## src/rtl/tsc_pkg.sv

```systemverilog
// Shared types for the triggered streaming capture block: FSM states and trigger modes.
package tsc_pkg;

   typedef enum logic [2:0] {
      IDLE   = 3'd0,
      RECORD = 3'd1,
      POST   = 3'd2,
      DONE   = 3'd3,
      SEND   = 3'd4
   } state_e;

   typedef enum logic [1:0] {
      TRIG_ABOVE = 2'd0,
      TRIG_BELOW = 2'd1,
      TRIG_RISE  = 2'd2,
      TRIG_FORCE = 2'd3
   } trig_mode_e;

endpackage

```

## src/rtl/tsc_serializer.sv

```systemverilog
// Frames one DATA_W word as start bit, LSB-first data, stop bit; sd idles high.
module tsc_serializer #(
   parameter int unsigned DATA_W = 8
) (
   input  logic              clk,
   input  logic              reset,
   input  logic              load,
   input  logic [DATA_W-1:0] data,
   output logic              sd,
   output logic              byte_done
);
   localparam int unsigned FRAME_W = DATA_W + 2;
   localparam int unsigned CNT_W   = $clog2(FRAME_W);

   logic [FRAME_W-1:0] frame_q;
   logic [CNT_W-1:0]   cnt_q;
   logic               active_q;

   // A load on the final bit cycle starts the next frame back-to-back.
   always_ff @(posedge clk or negedge reset) begin
      if (!reset) begin
         frame_q  <= '1;
         cnt_q    <= '0;
         active_q <= 1'b0;
      end else if (load) begin
         frame_q  <= {1'b1, data, 1'b0};
         cnt_q    <= CNT_W'(FRAME_W - 1);
         active_q <= 1'b1;
      end else if (active_q) begin
         frame_q <= {1'b1, frame_q[FRAME_W-1:1]};
         if (cnt_q == '0) begin
            active_q <= 1'b0;
         end else begin
            cnt_q <= cnt_q - CNT_W'(1);
         end
      end
   end

   assign sd        = frame_q[0];
   assign byte_done = active_q && (cnt_q == '0);

endmodule

```

## src/rtl/tsc_multi_capture.sv

```systemverilog
// Triggered capture: ring-buffered ADC history, post-trigger window, framed serial readout.
module tsc_multi_capture
   import tsc_pkg::*;
#(
   parameter int unsigned DATA_W    = 8,
   parameter int unsigned DEPTH     = 32,
   parameter int unsigned POST_TRIG = 16,
   parameter int unsigned TS_W      = 32
) (
   input  logic              clk,
   input  logic              reset,
   input  logic              start,
   input  logic              sbf,
   input  logic [DATA_W-1:0] thresh,
   input  logic [1:0]        trig_mode,
   output logic              adc_req,
   input  logic              adc_rdy,
   input  logic [DATA_W-1:0] adc_dat,
   output logic              trd,
   output logic              cd,
   output logic              sd,
   output logic              busy,
   output logic [TS_W-1:0]   trig_time
);
   localparam int unsigned      PTR_W     = $clog2(DEPTH);
   localparam logic [PTR_W-1:0] POST_LAST = PTR_W'(POST_TRIG - 1);
   localparam logic [PTR_W:0]   FULL      = (PTR_W+1)'(DEPTH);

   state_e            state_q, state_d;
   logic [DATA_W-1:0] mem [DEPTH];
   logic [PTR_W-1:0]  wr_ptr_q, send_ptr_q, post_cnt_q, rd_start;
   logic [PTR_W:0]    count_q, remaining_q;
   logic [TS_W-1:0]   timer_q, trig_time_q;
   logic [DATA_W-1:0] prev_q;
   logic              prev_valid_q, trd_q, cd_q;
   logic              hit, arm, wr_en, trig_hit, post_done, send_go, send_next, send_end;
   logic              ser_load, byte_done;
   logic [DATA_W-1:0] ser_data;

   assign rd_start = wr_ptr_q - count_q[PTR_W-1:0];

   always_comb begin
      hit = 1'b0;
      case (trig_mode_e'(trig_mode))
         TRIG_ABOVE: hit = adc_dat > thresh;
         TRIG_BELOW: hit = adc_dat < thresh;
         TRIG_RISE:  hit = prev_valid_q && (prev_q <= thresh) && (adc_dat > thresh);
         TRIG_FORCE: hit = 1'b1;
         default:    hit = 1'b0;
      endcase
   end

   always_ff @(posedge clk or negedge reset) begin
      if (!reset) state_q <= IDLE;
      else        state_q <= state_d;
   end

   always_comb begin
      state_d   = state_q;
      adc_req   = 1'b0;
      arm       = 1'b0;
      wr_en     = 1'b0;
      trig_hit  = 1'b0;
      post_done = 1'b0;
      send_go   = 1'b0;
      send_next = 1'b0;
      send_end  = 1'b0;
      ser_load  = 1'b0;
      ser_data  = mem[send_ptr_q + PTR_W'(1)];
      case (state_q)
         IDLE: begin
            if (start) begin
               arm     = 1'b1;
               state_d = RECORD;
            end
         end
         RECORD: begin
            adc_req = 1'b1;
            if (adc_rdy) begin
               wr_en = 1'b1;
               if (hit) begin
                  trig_hit = 1'b1;
                  state_d  = POST;
               end
            end
         end
         POST: begin
            adc_req = 1'b1;
            if (adc_rdy) begin
               wr_en = 1'b1;
               if (post_cnt_q == POST_LAST) begin
                  post_done = 1'b1;
                  state_d   = DONE;
               end
            end
         end
         DONE: begin
            // sbf takes priority over start
            if (sbf) begin
               send_go  = 1'b1;
               ser_load = 1'b1;
               ser_data = mem[rd_start];
               state_d  = SEND;
            end else if (start) begin
               arm     = 1'b1;
               state_d = RECORD;
            end
         end
         SEND: begin
            if (byte_done) begin
               if (remaining_q == (PTR_W+1)'(1)) begin
                  send_end = 1'b1;
                  state_d  = IDLE;
               end else begin
                  send_next = 1'b1;
                  ser_load  = 1'b1;
               end
            end
         end
         default: state_d = IDLE;
      endcase
   end

   // Buffer contents survive reset; only the pointers are cleared.
   always_ff @(posedge clk) begin
      if (wr_en) mem[wr_ptr_q] <= adc_dat;
   end

   always_ff @(posedge clk or negedge reset) begin
      if (!reset) begin
         wr_ptr_q     <= '0;
         count_q      <= '0;
         timer_q      <= '0;
         prev_q       <= '0;
         prev_valid_q <= 1'b0;
         post_cnt_q   <= '0;
         trig_time_q  <= '0;
         trd_q        <= 1'b0;
         cd_q         <= 1'b0;
         send_ptr_q   <= '0;
         remaining_q  <= '0;
      end else begin
         cd_q <= send_end;
         if (arm) begin
            wr_ptr_q     <= '0;
            count_q      <= '0;
            timer_q      <= '0;
            trd_q        <= 1'b0;
            prev_valid_q <= 1'b0;
         end
         if (wr_en) begin
            wr_ptr_q     <= wr_ptr_q + PTR_W'(1);
            timer_q      <= timer_q + TS_W'(1);
            prev_q       <= adc_dat;
            prev_valid_q <= 1'b1;
            if (count_q != FULL) count_q <= count_q + (PTR_W+1)'(1);
         end
         if (trig_hit) begin
            trig_time_q <= timer_q;
            post_cnt_q  <= '0;
         end
         if (state_q == POST && wr_en) post_cnt_q <= post_cnt_q + PTR_W'(1);
         if (post_done) trd_q <= 1'b1;
         if (send_go) begin
            trd_q       <= 1'b0;
            send_ptr_q  <= rd_start;
            remaining_q <= count_q;
         end
         if (send_next) begin
            send_ptr_q  <= send_ptr_q + PTR_W'(1);
            remaining_q <= remaining_q - (PTR_W+1)'(1);
         end
      end
   end

   tsc_serializer #(
      .DATA_W (DATA_W)
   ) u_ser (
      .clk       (clk),
      .reset     (reset),
      .load      (ser_load),
      .data      (ser_data),
      .sd        (sd),
      .byte_done (byte_done)
   );

   assign trd       = trd_q;
   assign cd        = cd_q;
   assign trig_time = trig_time_q;
   assign busy      = (state_q != IDLE) && (state_q != DONE);

endmodule

```

## config.mk

```make
export PLATFORM = asap7
export DESIGN_NAME = tsc_multi_capture
export DESIGN_NICKNAME = d
export VERILOG_FILES = /design/src/rtl/tsc_pkg.sv /design/src/rtl/tsc_serializer.sv /design/src/rtl/tsc_multi_capture.sv
export SDC_FILE = /design/constraint.sdc
export NUM_CORES = 1
export LEC_CHECK = 0
export BUFFER_PORTS_ARGS = -buffer_cell BUFx2_ASAP7_75t_R
export CORE_ASPECT_RATIO = 0.9
export CORE_MARGIN = 1
export CORE_UTILIZATION = 45
export CORNER = TC
export DETAILED_ROUTE_END_ITERATION = 6
export SLEW_MARGIN = 30
export SYNTH_ARGS = -nofsm -noshare
export SYNTH_HDL_FRONTEND = slang
export SYNTH_SLANG_ARGS = --single-unit
```

## constraint.sdc

```tcl
# times in ps, capacitances in fF
create_clock -name clk -period 1160 [get_ports clk]
set_input_delay 116 -clock clk [delete_from_list [all_inputs] [get_ports clk]]
set_output_delay 116 -clock clk [all_outputs]
set_load 2 [all_outputs]
```

==> results.json, run 1 <==
{
  "ys_types": 39,
  "place_congestion": 0.6218,
  "p_per_area_nw_per_um2": 6927,
  "syn_area_sq_um": 315.4,
  "dr.pass1.iters": 4,
  "synth_top_area_share_pct": 23.67,
  "setup_viol": 0,
  "skew_ps": 14.28,
  "synth_seq_area_share_pct": 37.97,
  "path_class": "flop to flop",
  "postCtsSetupRepairBufs": 0,
  "synthXorXnorAreaFrac_pct": 1.322,
  "synth-compound-area-share_pct": 25.60,
  "p_leak_nw": 269.3,
  "cpMostUsedCell": "INVx1",
  "r2r_cells": 12,
  "initial_core_util_pct": 45.57,
  "relSlewSlack_pct": 26.99,
  "cts_inserted_buffers": 23,
  "die_w_microns": 29.91,
  "worstPathRequired_ps": 1246,
  "path_clk_slew_ps": 18,
  "die_area_sq_um": 811.0,
  "power_frac_clock_pct": 13.4,
  "finalHoldViolCount": 0,
  "finalNetCount": 2634,
  "crit_chain": "INVx1 -> FAx1 -> INVx1 -> FAx1 -> BUFx3 -> INVx1 -> AND2x2 -> OA211x2 -> OR5x1 -> OA211x2 -> OA33x2 -> AO21x1",
  "wl_m3_microns": 3805,
  "min_period_ps": 673.1,
  "root_buffer": "BUFx8",
  "ir_drop_uv": 2796,
  "track_usage_pct": 11.53,
  "clock.fmax_mhz": 1486,
  "wl_microns": 8027,
  "rsz0062_at_grt": "false",
  "die_y_microns": 27.12,
  "status": "finished clean",
  "critPathMaxStageDelay_ps": 91,
  "synthAdderAreaFrac_pct": 0.3189,
  "p_comb_share_pct": 58.3,
  "netlist_top_cells_area": "DFFHQNx1 (24%), DFFASRHQNx1 (14%), OA211x2 (9.7%), AO21x1 (8.9%), NAND2x1 (8.7%)",
  "numPortBuffers": 59,
  "fin_setup_tns_ps": 0,
  "cts_tree": "done",
  "wl_m4_microns": 814,
  "clock_path_buffers": 3,
  "ctsHoldBuffers": 0,
  "critPathMaxFanout": 32,
  "async_flop_share_pct": 31.73,
  "post-route-period-util_pct": 58.02,
  "maxCapViolCount": 0,
  "cp.arrival_ps": 759,
  "drtIter0Drc": 724,
  "synth_largest_area_cell": "DFFHQNx1",
  "fill_cells": 3604,
  "synth_common_cells": "AO21x1 (322), NAND2x1 (315), INVx1 (276)",
  "grt_pass1_vias": 20180,
  "syn_inst": 2592,
  "synth_comb_area_leader": "simple AND/OR/NAND/NOR gates",
  "vias_per_cell": 8.265,
  "switchingPower_uw": 943.4,
  "yosys.area_share.simple_pct": 25.95,
  "slowest_stage": "INVx1",
  "worst_slew_pin_slew_ps": 233.6,
  "cts.sinks": 375,
  "clk_latency_ps": 102,
  "dp_hpwl_microns": 5353,
  "drc": 0,
  "gr-total-overflow": 0,
  "avgSynthCellArea_sq_um": 0.1217,
  "ioPinCount": 60,
  "pwr-share-seq_pct": 28.4,
  "area_delta_synth_final_pct": 4.821,
  "cts_resized": 0,
  "start_kind": "flop",
  "num_antenna_cells": 0,
  "yosysWarningCount": 1,
  "core_sq_um": 692.1,
  "placementRows": 92,
  "grt_start_max_net_pins": 76,
  "wl_m2_microns": 3249,
  "stdcell_count": 2854,
  "vias": 23590,
  "h-tree-depth": 1,
  "setup_ws_ps": 486.9,
  "worstSetupEndpointType": "flop",
  "ys.flop_type": "DFFHQNx1",
  "drt-wirelength-per-cell_microns": 2.813,
  "dpl.cell_count": 2806,
  "fin_util_pct": 47.77,
  "final_max_slew_viol_count": 0,
  "drive_gt1_share_pct": 22.49,
  "p_int_mw": 1.347,
  "hp-class": "primary input to asynchronous set/reset pin",
  "power.share.switching_pct": 41.19,
  "synth-seq-cells": 375,
  "synth_most_common_cell": "AO21x1",
  "grt_pass1_wl_microns": 11840,
  "place_ws_ps": 513.1,
  "postRouteAntennaNets": 0
}
cell usage in the layout, fill, tap and decap left out, types with 2 or more instances in the layout:
cell type / instances
OAI21x1: 16
OR4x1: 35
DFFHQNx1: 256
TIEHIx1: 119
AO33x2: 4
AO21x1: 322
OA33x2: 2
OR2x2: 23
OA22x2: 4
NAND3x1: 2
NAND2x1: 315
XOR2x2: 6
FAx1: 3
INVx6: 2
OR3x1: 122
NOR2x1: 230
OA21x2: 91
AO32x1: 12
XNOR2x2: 20
BUFx24: 3
BUFx2: 63
OA211x2: 262
BUFx3: 17
BUFx6f: 6
MAJx2: 3
AND4x1: 42
OR5x1: 7
INVx1: 275
AOI211x1: 5
BUFx10: 4
BUFx4f: 2
AOI21x1: 42
BUFx16f: 26
AO221x1: 8
AND3x1: 99
DFFASRHQNx1: 119
BUFx8: 3
AND2x2: 41
stage by stage:
step / power [mW] / hold slack (ps) / instance area (sq um)
after floorplan: 1.761 / 56.17 / 320.6
after global placement: 1.942 / 58.01 / 317.6
after detailed placement: 1.960 / 58.51 / 318.8
after CTS: 2.261 / 40.71 / 328.4
after global routing: 2.354 / 35.70 / 330.6
final: 2.290 / 34.43 / 330.6
layer usage:
layer  global-route usage [%]  share of wire [%]
M2                      29.23                 40
M5                      1.457                1.9
M3                      23.03                 47
M4                      2.325                 10
M6                          0                  0
M7                          0              0.025
final timing paths:
| check | startpoint | endpoint | slack, ps |
|---|---|---|---|
| worst max-delay path | wr_ptr_q[1] | u_ser.frame_q[4] | 487 |
| min in group clk | trig_time[14] | trig_time[14] | 57 |
| worst min register to register | trig_time[14] | trig_time[14] | 57 |
| worst max register to register | wr_ptr_q[1] | u_ser.frame_q[4] | 487 |
| max in group asynchronous | reset | post_cnt_q[1] | 944 |
| worst min-delay path | reset | trig_time[26] | 34 |
cells by family (layout without fill, tap and decap cells):
kind of cell,Yosys count,after routing
buffers and inverters,492,405
AO/OA/AOI/OAI,774,774
AND/OR/NAND/NOR,918,918
XOR/XNOR,26,26
adder cells (fa/ha/maj),6,6
other,1,119
flip-flops,375,375
registers in the layout, indices dropped and copies added, names as in the netlist, 3 cells and up:
| register | count |
|---|---|
| mem | 256 |
| post_cnt_q | 5 |
| prev_q | 8 |
| u_ser.frame_q | 9 |
| timer_q | 32 |
| trig_time | 32 |
| remaining_q | 6 |
| send_ptr_q | 5 |
| state_q | 3 |
| wr_ptr_q | 5 |
| count_q | 6 |
| u_ser.cnt_q | 4 |
power groups by stage:
| stage | sequential [mW] | clock [mW] | combinational [mW] |
|---|---|---|---|
| final | 0.650 | 0.306 | 1.33 |
| after global routing | 0.657 | 0.319 | 1.38 |
| after CTS | 0.650 | 0.308 | 1.30 |
| after detailed placement | 0.661 | 0 | 1.30 |
| after global placement | 0.659 | 0 | 1.28 |
| after floorplan | 0.640 | 0 | 1.12 |
worst max-delay path: cells and delay by family, from the launching register on:
family                     cells  cell delay (ps)
buffers and inverters          4              236
DFF                            1               91
AOI/OAI and AO/OA              4              140
and+or+nand+nor                2              104
adders and majority gates      2               71
area by class of cell:
cell class / count / area, sq um / share of cell area, %
Clock buffer: 36 / 8.908 / 2.694
Clock inverter: 4 / 0.7582 / 0.2293
Inverter: 276 / 12.10 / 3.660
Multi-Input combinational cell: 1724 / 167.8 / 50.75
Sequential cell: 375 / 119.8 / 36.22
Tap cell: 231 / 6.736 / 2.037
Tie cell: 119 / 5.205 / 1.574
Timing Repair Buffer: 89 / 9.390 / 2.840
Power figures use the tool's default switching activity.
==> run 2, diff against run 1 <==
==> constraint.sdc (replaced) <==
# times in ps, capacitances in fF
create_clock -name clk -period 660 [get_ports clk]
set_input_delay 66 -clock clk [delete_from_list [all_inputs] [get_ports clk]]
set_output_delay 66 -clock clk [all_outputs]
set_load 2 [all_outputs]
==> run 2 against run 1 <==
- clock power grew 72%
- non-clock buffer count grew 8
- first-iteration DRC count shrank 17%
- critical endpoint is now u_ser.frame_q[1]
- design area shrank 0.42%
- total power grew 74%
- largest power group unchanged
- cell count grew 0.32%
- register-to-register slack lost 400 ps
==> results.json, run 2 (same netlist as run 1, synthesis figures left out) <==
{
  "status": "finished clean",
  "largest_reg_flops": 256,
  "hold_depth": 2,
  "reg2reg_from": "wr_ptr_q[1]",
  "die_area_sq_um": 811.0,
  "finalNetCount": 2642,
  "finalHoldViolCount": 0,
  "initial_core_util_pct": 45.57,
  "start_kind": "flop",
  "m4_usage_pct": 2.306,
  "reg2reg_slack_ps": 84,
  "die_w_microns": 29.91,
  "p_leak_nw": 265.9,
  "drt-wirelength-per-cell_microns": 2.845,
  "postRouteAntennaNets": 0,
  "area_delta_synth_final_pct": 4.377,
  "setup_viol": 0,
  "pwr-share-seq_pct": 28.7,
  "dp_hpwl_microns": 5527,
  "worstPathRequired_ps": 749,
  "skew_ps": 11.69,
  "ioPinCount": 60,
  "power_frac_clock_pct": 13.2,
  "grt_start_max_net_pins": 109,
  "gr-total-overflow": 0,
  "path_class": "flop to flop",
  "core_sq_um": 692.1,
  "cp.arrival_ps": 665,
  "cts_inserted_buffers": 23,
  "hp-class": "primary input to flop",
  "num_antenna_cells": 0,
  "stdcell_count": 2863,
  "dpl.cell_count": 2817,
  "drtIter0Drc": 598,
  "worst_slew_pin_slew_ps": 263.7,
  "relSlewSlack_pct": 17.59,
  "drc": 0,
  "grt_pass1_wl_microns": 11990,
  "critPathMaxFanout": 47,
  "track_usage_pct": 11.68,
  "min_period_ps": 575.6,
  "p_per_area_nw_per_um2": 12110,
  "clock_path_buffers": 3,
  "clk_latency_ps": 98,
  "cts_tree": "done",
  "grt.busiest_layer": "M2",
  "rsz0062_at_grt": "false",
  "worstSetupEndpointType": "flop",
  "p_comb_share_pct": 58.1,
  "numPortBuffers": 59,
  "vias_per_cell": 8.324,
  "grt_pass1_vias": 20120,
  "die_y_microns": 27.12,
  "grt_use_m3_pct": 23.19,
  "postCtsSetupRepairBufs": 0,
  "r2r_cells": 10,
  "whs_ps": 7.646,
  "power_mw": 3.986,
  "worstHoldStart": "adc_dat[3]",
  "maxCapViolCount": 0,
  "layout_common_cells": "AO21x1 (322), NAND2x1 (315), INVx1 (275)",
  "gr-usage-m2_pct": 29.82,
  "final_common_cell": "AO21x1",
  "drive_gt1_share_pct": 22.76,
  "path_clk_slew_ps": 17,
  "post-route-period-util_pct": 87.21,
  "reg2reg_to": "u_ser.frame_q[1]",
  "ir_drop_uv": 5244,
  "dr.pass1.iters": 4,
  "place_congestion": 0.6307,
  "top_register": "mem",
  "p_int_mw": 2.338,
  "holdPathEnd": "prev_q[3]",
  "root_buffer": "BUFx8",
  "power.share.switching_pct": 41.35,
  "vias": 23830,
  "startpoint": "wr_ptr_q[1]",
  "cts.sinks": 375,
  "clock.fmax_mhz": 1737,
  "switchingPower_mw": 1.648,
  "h-tree-depth": 1,
  "fin_setup_tns_ps": 0,
  "wl_microns": 8144,
  "final_max_slew_viol_count": 0,
  "placementRows": 92
}
run 2: how the worst max path moves through the flow:
stage / to / depth (start not counted)
2_1_floorplan: u_ser.frame_q[4] / 12
3_3_place_gp: u_ser.frame_q[1] / 12
3_5_place_dp: u_ser.frame_q[1] / 12
4_1_cts: u_ser.frame_q[1] / 12
5_1_grt: u_ser.frame_q[1] / 10
6_report: u_ser.frame_q[1] / 10
run 2: per-stage QoR:
stage / setup slack (ps) / instance area (sq um) / utilization [%]
floorplan: 154.6 / 320.6 / -
global placement: 105.0 / 319.4 / 46.14
detailed placement: 91.62 / 319.4 / 46.14
CTS: 85.29 / 328.8 / 47.51
global route: 65.78 / 329.2 / 47.57
finish: 84.38 / 329.2 / 47.57
run 2: per-layer routing:
layer  wire length, microns  part of all wire [%]
M2                     3329                    41
M3                     3869                    48
M4                      774                   9.5
M5                      170                   2.1
M6                        0                     0
M7                        0                     0
run 2: power by group through the flow:
stage / registers [mW] / clock network (mW) / logic [mW]
4_1_cts: 1.15 / 0.528 / 2.28
3_5_place_dp: 1.16 / 0 / 2.27
3_3_place_gp: 1.16 / 0 / 2.26
5_1_grt: 1.16 / 0.549 / 2.39
2_1_floorplan: 1.12 / 0 / 1.97
6_report: 1.14 / 0.526 / 2.32
run 2: cell type report:
cell class | count | area [sq um]
Clock inverter | 7 | 0.6561
Multi-Input combinational cell | 1724 | 167.8
Sequential cell | 375 | 119.8
Timing Repair Buffer | 97 | 8.515
Tie cell | 119 | 5.205
Clock buffer | 34 | 8.500
Tap cell | 231 | 6.736
Fill cell | 3563 | 362.9
Inverter | 276 | 12.09
run 2: critical path, stage by stage (launching register included):
cell,delay (ps)
DFFASRHQNx1,90
INVx1,61
FAx1,65
BUFx3,70
NOR2x1,68
OA211x2,60
OR4x1,38
AND2x2,20
AO21x1,22
AO32x1,29
AO221x1,31
run 2: what timing repair did:
item                                   in CTS  in global routing
endpoints found under the hold margin      45                  0
gates resized for setup                     0                  0
hold buffers                                4                  0
==> run 3, diff against run 2 <==
--- a/config.mk
+++ b/config.mk
@@ -8,7 +8,7 @@
 export BUFFER_PORTS_ARGS = -buffer_cell BUFx2_ASAP7_75t_R
 export CORE_ASPECT_RATIO = 0.9
 export CORE_MARGIN = 1
-export CORE_UTILIZATION = 45
+export CORE_UTILIZATION = 30
 export CORNER = TC
 export DETAILED_ROUTE_END_ITERATION = 6
 export SLEW_MARGIN = 30
==> run 3 against run 2 <==
- first-iteration DRC count is 15% higher
- total power is 1.5% lower
- global-route usage is 3.8 points lower
- design area is 0.39% higher
- flip-flop and latch count stayed put
- count of clock-buffer cells in the layout is 2 lower
==> results.json, run 3 (same netlist as run 1, synthesis figures left out) <==
{
  "grt_start_max_net_pins": 104,
  "clk_latency_ps": 96,
  "hp-class": "primary input to flop",
  "skew_ps": 10.54,
  "initial_core_util_pct": 30.29,
  "dp_hpwl_microns": 5439,
  "cts_inserted_buffers": 21,
  "status": "finished clean",
  "vias_per_cell": 8.075,
  "area_delta_synth_final_pct": 4.789,
  "wl_microns": 7998,
  "root_buffer": "BUFx8",
  "drive_gt1_share_pct": 22.83,
  "grt_pass1_vias": 19550,
  "ir_drop_uv": 4298,
  "power.share.switching_pct": 40.99,
  "pwr-share-seq_pct": 29.0,
  "cts_resized": 0,
  "grt_pass1_wl_microns": 11770,
  "maxCapViolCount": 0,
  "cts.sinks": 375,
  "fill_cells": 4997,
  "reg2reg_from": "count_q[0]",
  "crit_cells": 13,
  "p_int_mw": 2.317,
  "finalNetCount": 2646,
  "cp.arrival_ps": 638,
  "startpoint": "count_q[0]",
  "num_antenna_cells": 0,
  "dr.pass1.iters": 5,
  "postRouteAntennaNets": 0,
  "power_frac_clock_pct": 12.4,
  "worstSetupEndpointType": "flop",
  "grt.busiest_layer": "M2",
  "ioPinCount": 60,
  "crit_chain": "INVx1 -> NAND2x1 -> FAx1 -> INVx1 -> FAx1 -> BUFx6f -> INVx1 -> AND2x2 -> OA211x2 -> OR5x1 -> OA211x2 -> OA33x2 -> AO21x1",
  "worstPathRequired_ps": 743,
  "slowest_stage": "DFFASRHQNx1",
  "p_per_area_nw_per_um2": 11880,
  "final_common_cell": "AO21x1",
  "drtIter0Drc": 687,
  "worst_slew_pin_slew_ps": 198.5,
  "crit_end": "u_ser.frame_q[4]",
  "dpl.cell_count": 2876,
  "reg2reg_to": "u_ser.frame_q[4]",
  "p_comb_share_pct": 58.6,
  "grt_use_m3_pct": 14.17,
  "clock_path_buffers": 3,
  "stdcell_count": 2916,
  "cp_top_family": "compound AO/OA/AOI/OAI gates",
  "rsz0062_at_grt": "false",
  "path_clk_slew_ps": 19,
  "critPathMaxStageDelay_ps": 87,
  "setup_viol": 0,
  "die_w_microns": 36.18,
  "vias": 23550,
  "reg2reg_slack_ps": 105,
  "critPathBufInv": 4,
  "gr-usage-m2_pct": 21.46,
  "relSlewSlack_pct": 37.98,
  "die_area_sq_um": 1185,
  "die_y_microns": 32.76,
  "numPortBuffers": 59,
  "drt-wirelength-per-cell_microns": 2.743,
  "place_congestion": 0.6012,
  "ctsHoldBuffers": 2,
  "whs_ps": 10.26,
  "drc": 0,
  "start_kind": "flop",
  "gr-total-overflow": 0,
  "p_leak_nw": 265.7,
  "largest_reg_flops": 256,
  "power_mw": 3.926,
  "r2r_cells": 13,
  "post-route-period-util_pct": 84.08,
  "cpMostUsedCell": "INVx1",
  "core_sq_um": 1041,
  "switchingPower_mw": 1.609,
  "fin_setup_tns_ps": 0,
  "clock.fmax_mhz": 1802,
  "track_usage_pct": 7.832,
  "top_register": "mem",
  "critPathMaxFanout": 26,
  "finalHoldViolCount": 0,
  "postCtsSetupRepairBufs": 0,
  "final_max_slew_viol_count": 0,
  "m4_usage_pct": 2.093,
  "min_period_ps": 555.0,
  "placementRows": 113,
  "path_class": "flop to flop",
  "h-tree-depth": 1,
  "layout_common_cells": "AO21x1 (322), NAND2x1 (315), INVx1 (274)",
  "cts_tree": "done"
}
[run 3: changes by cell type in the layout (fill, tap and decap cells not counted), sizes merged]
cell  previous run  this run
BUF            131       135
INV            283       280
[run 3: how the worst min path moves through the flow]
stage                        from          endpoint  cells after the start
floorplan                   reset  u_ser.frame_q[0]                      0
global route           adc_dat[2]        mem[23][2]                      2
detailed placement  trig_time[16]     trig_time[16]                      1
CTS                    adc_dat[2]        mem[20][2]                      2
global placement    trig_time[20]     trig_time[20]                      1
finish                 adc_dat[2]        mem[20][2]                      2
[run 3: metrics by stage]
stage	utilization, %	setup WS [ps]	cell area [sq um]
CTS	31.66	107.0	329.7
global placement	30.87	117.4	321.4
global route	31.75	88.43	330.5
floorplan	-	154.6	320.6
detailed placement	30.87	114.8	321.4
finish	31.75	105.0	330.5
[run 3: worst reg2reg max path, stage delays in order (launching register included)]
cell         delay, ps
DFFASRHQNx1         87
INVx1               38
NAND2x1             26
FAx1                24
INVx1               20
FAx1                61
BUFx6f              44
INVx1               24
AND2x2              35
OA211x2             42
OR5x1               46
OA211x2             38
OA33x2              37
AO21x1              24
[run 3: power by group through the flow]
stage / combinational (mW) / sequential, mW / clock (mW)
6_report: 2.30 / 1.14 / 0.485
5_1_grt: 2.39 / 1.15 / 0.508
4_1_cts: 2.27 / 1.14 / 0.489
3_5_place_dp: 2.26 / 1.16 / 0
3_3_place_gp: 2.26 / 1.16 / 0
2_1_floorplan: 1.97 / 1.12 / 0
[run 3: per-layer routing]
layer	share of wire [%]	routed length [microns]	vias to the layer above
M3	43	3476	1483
M7	0	0	-
M1	-	-	8743
M4	11	885	95
M5	1.2	96	4
M2	44	3536	13220
M6	0.038	3	0
[run 3: area by class of cell]
class | instances | area (sq um) | area share [%]
clock buffer | 32 | 7.742 | 2.342
timing repair buffer | 103 | 9.360 | 2.832
tap | 283 | 8.252 | 2.497
multi-input combinational | 1724 | 167.8 | 50.76
sequential | 375 | 119.8 | 36.23
clock inverter | 4 | 0.3353 | 0.1015
inverter | 276 | 12.10 | 3.661
tie | 119 | 5.205 | 1.575
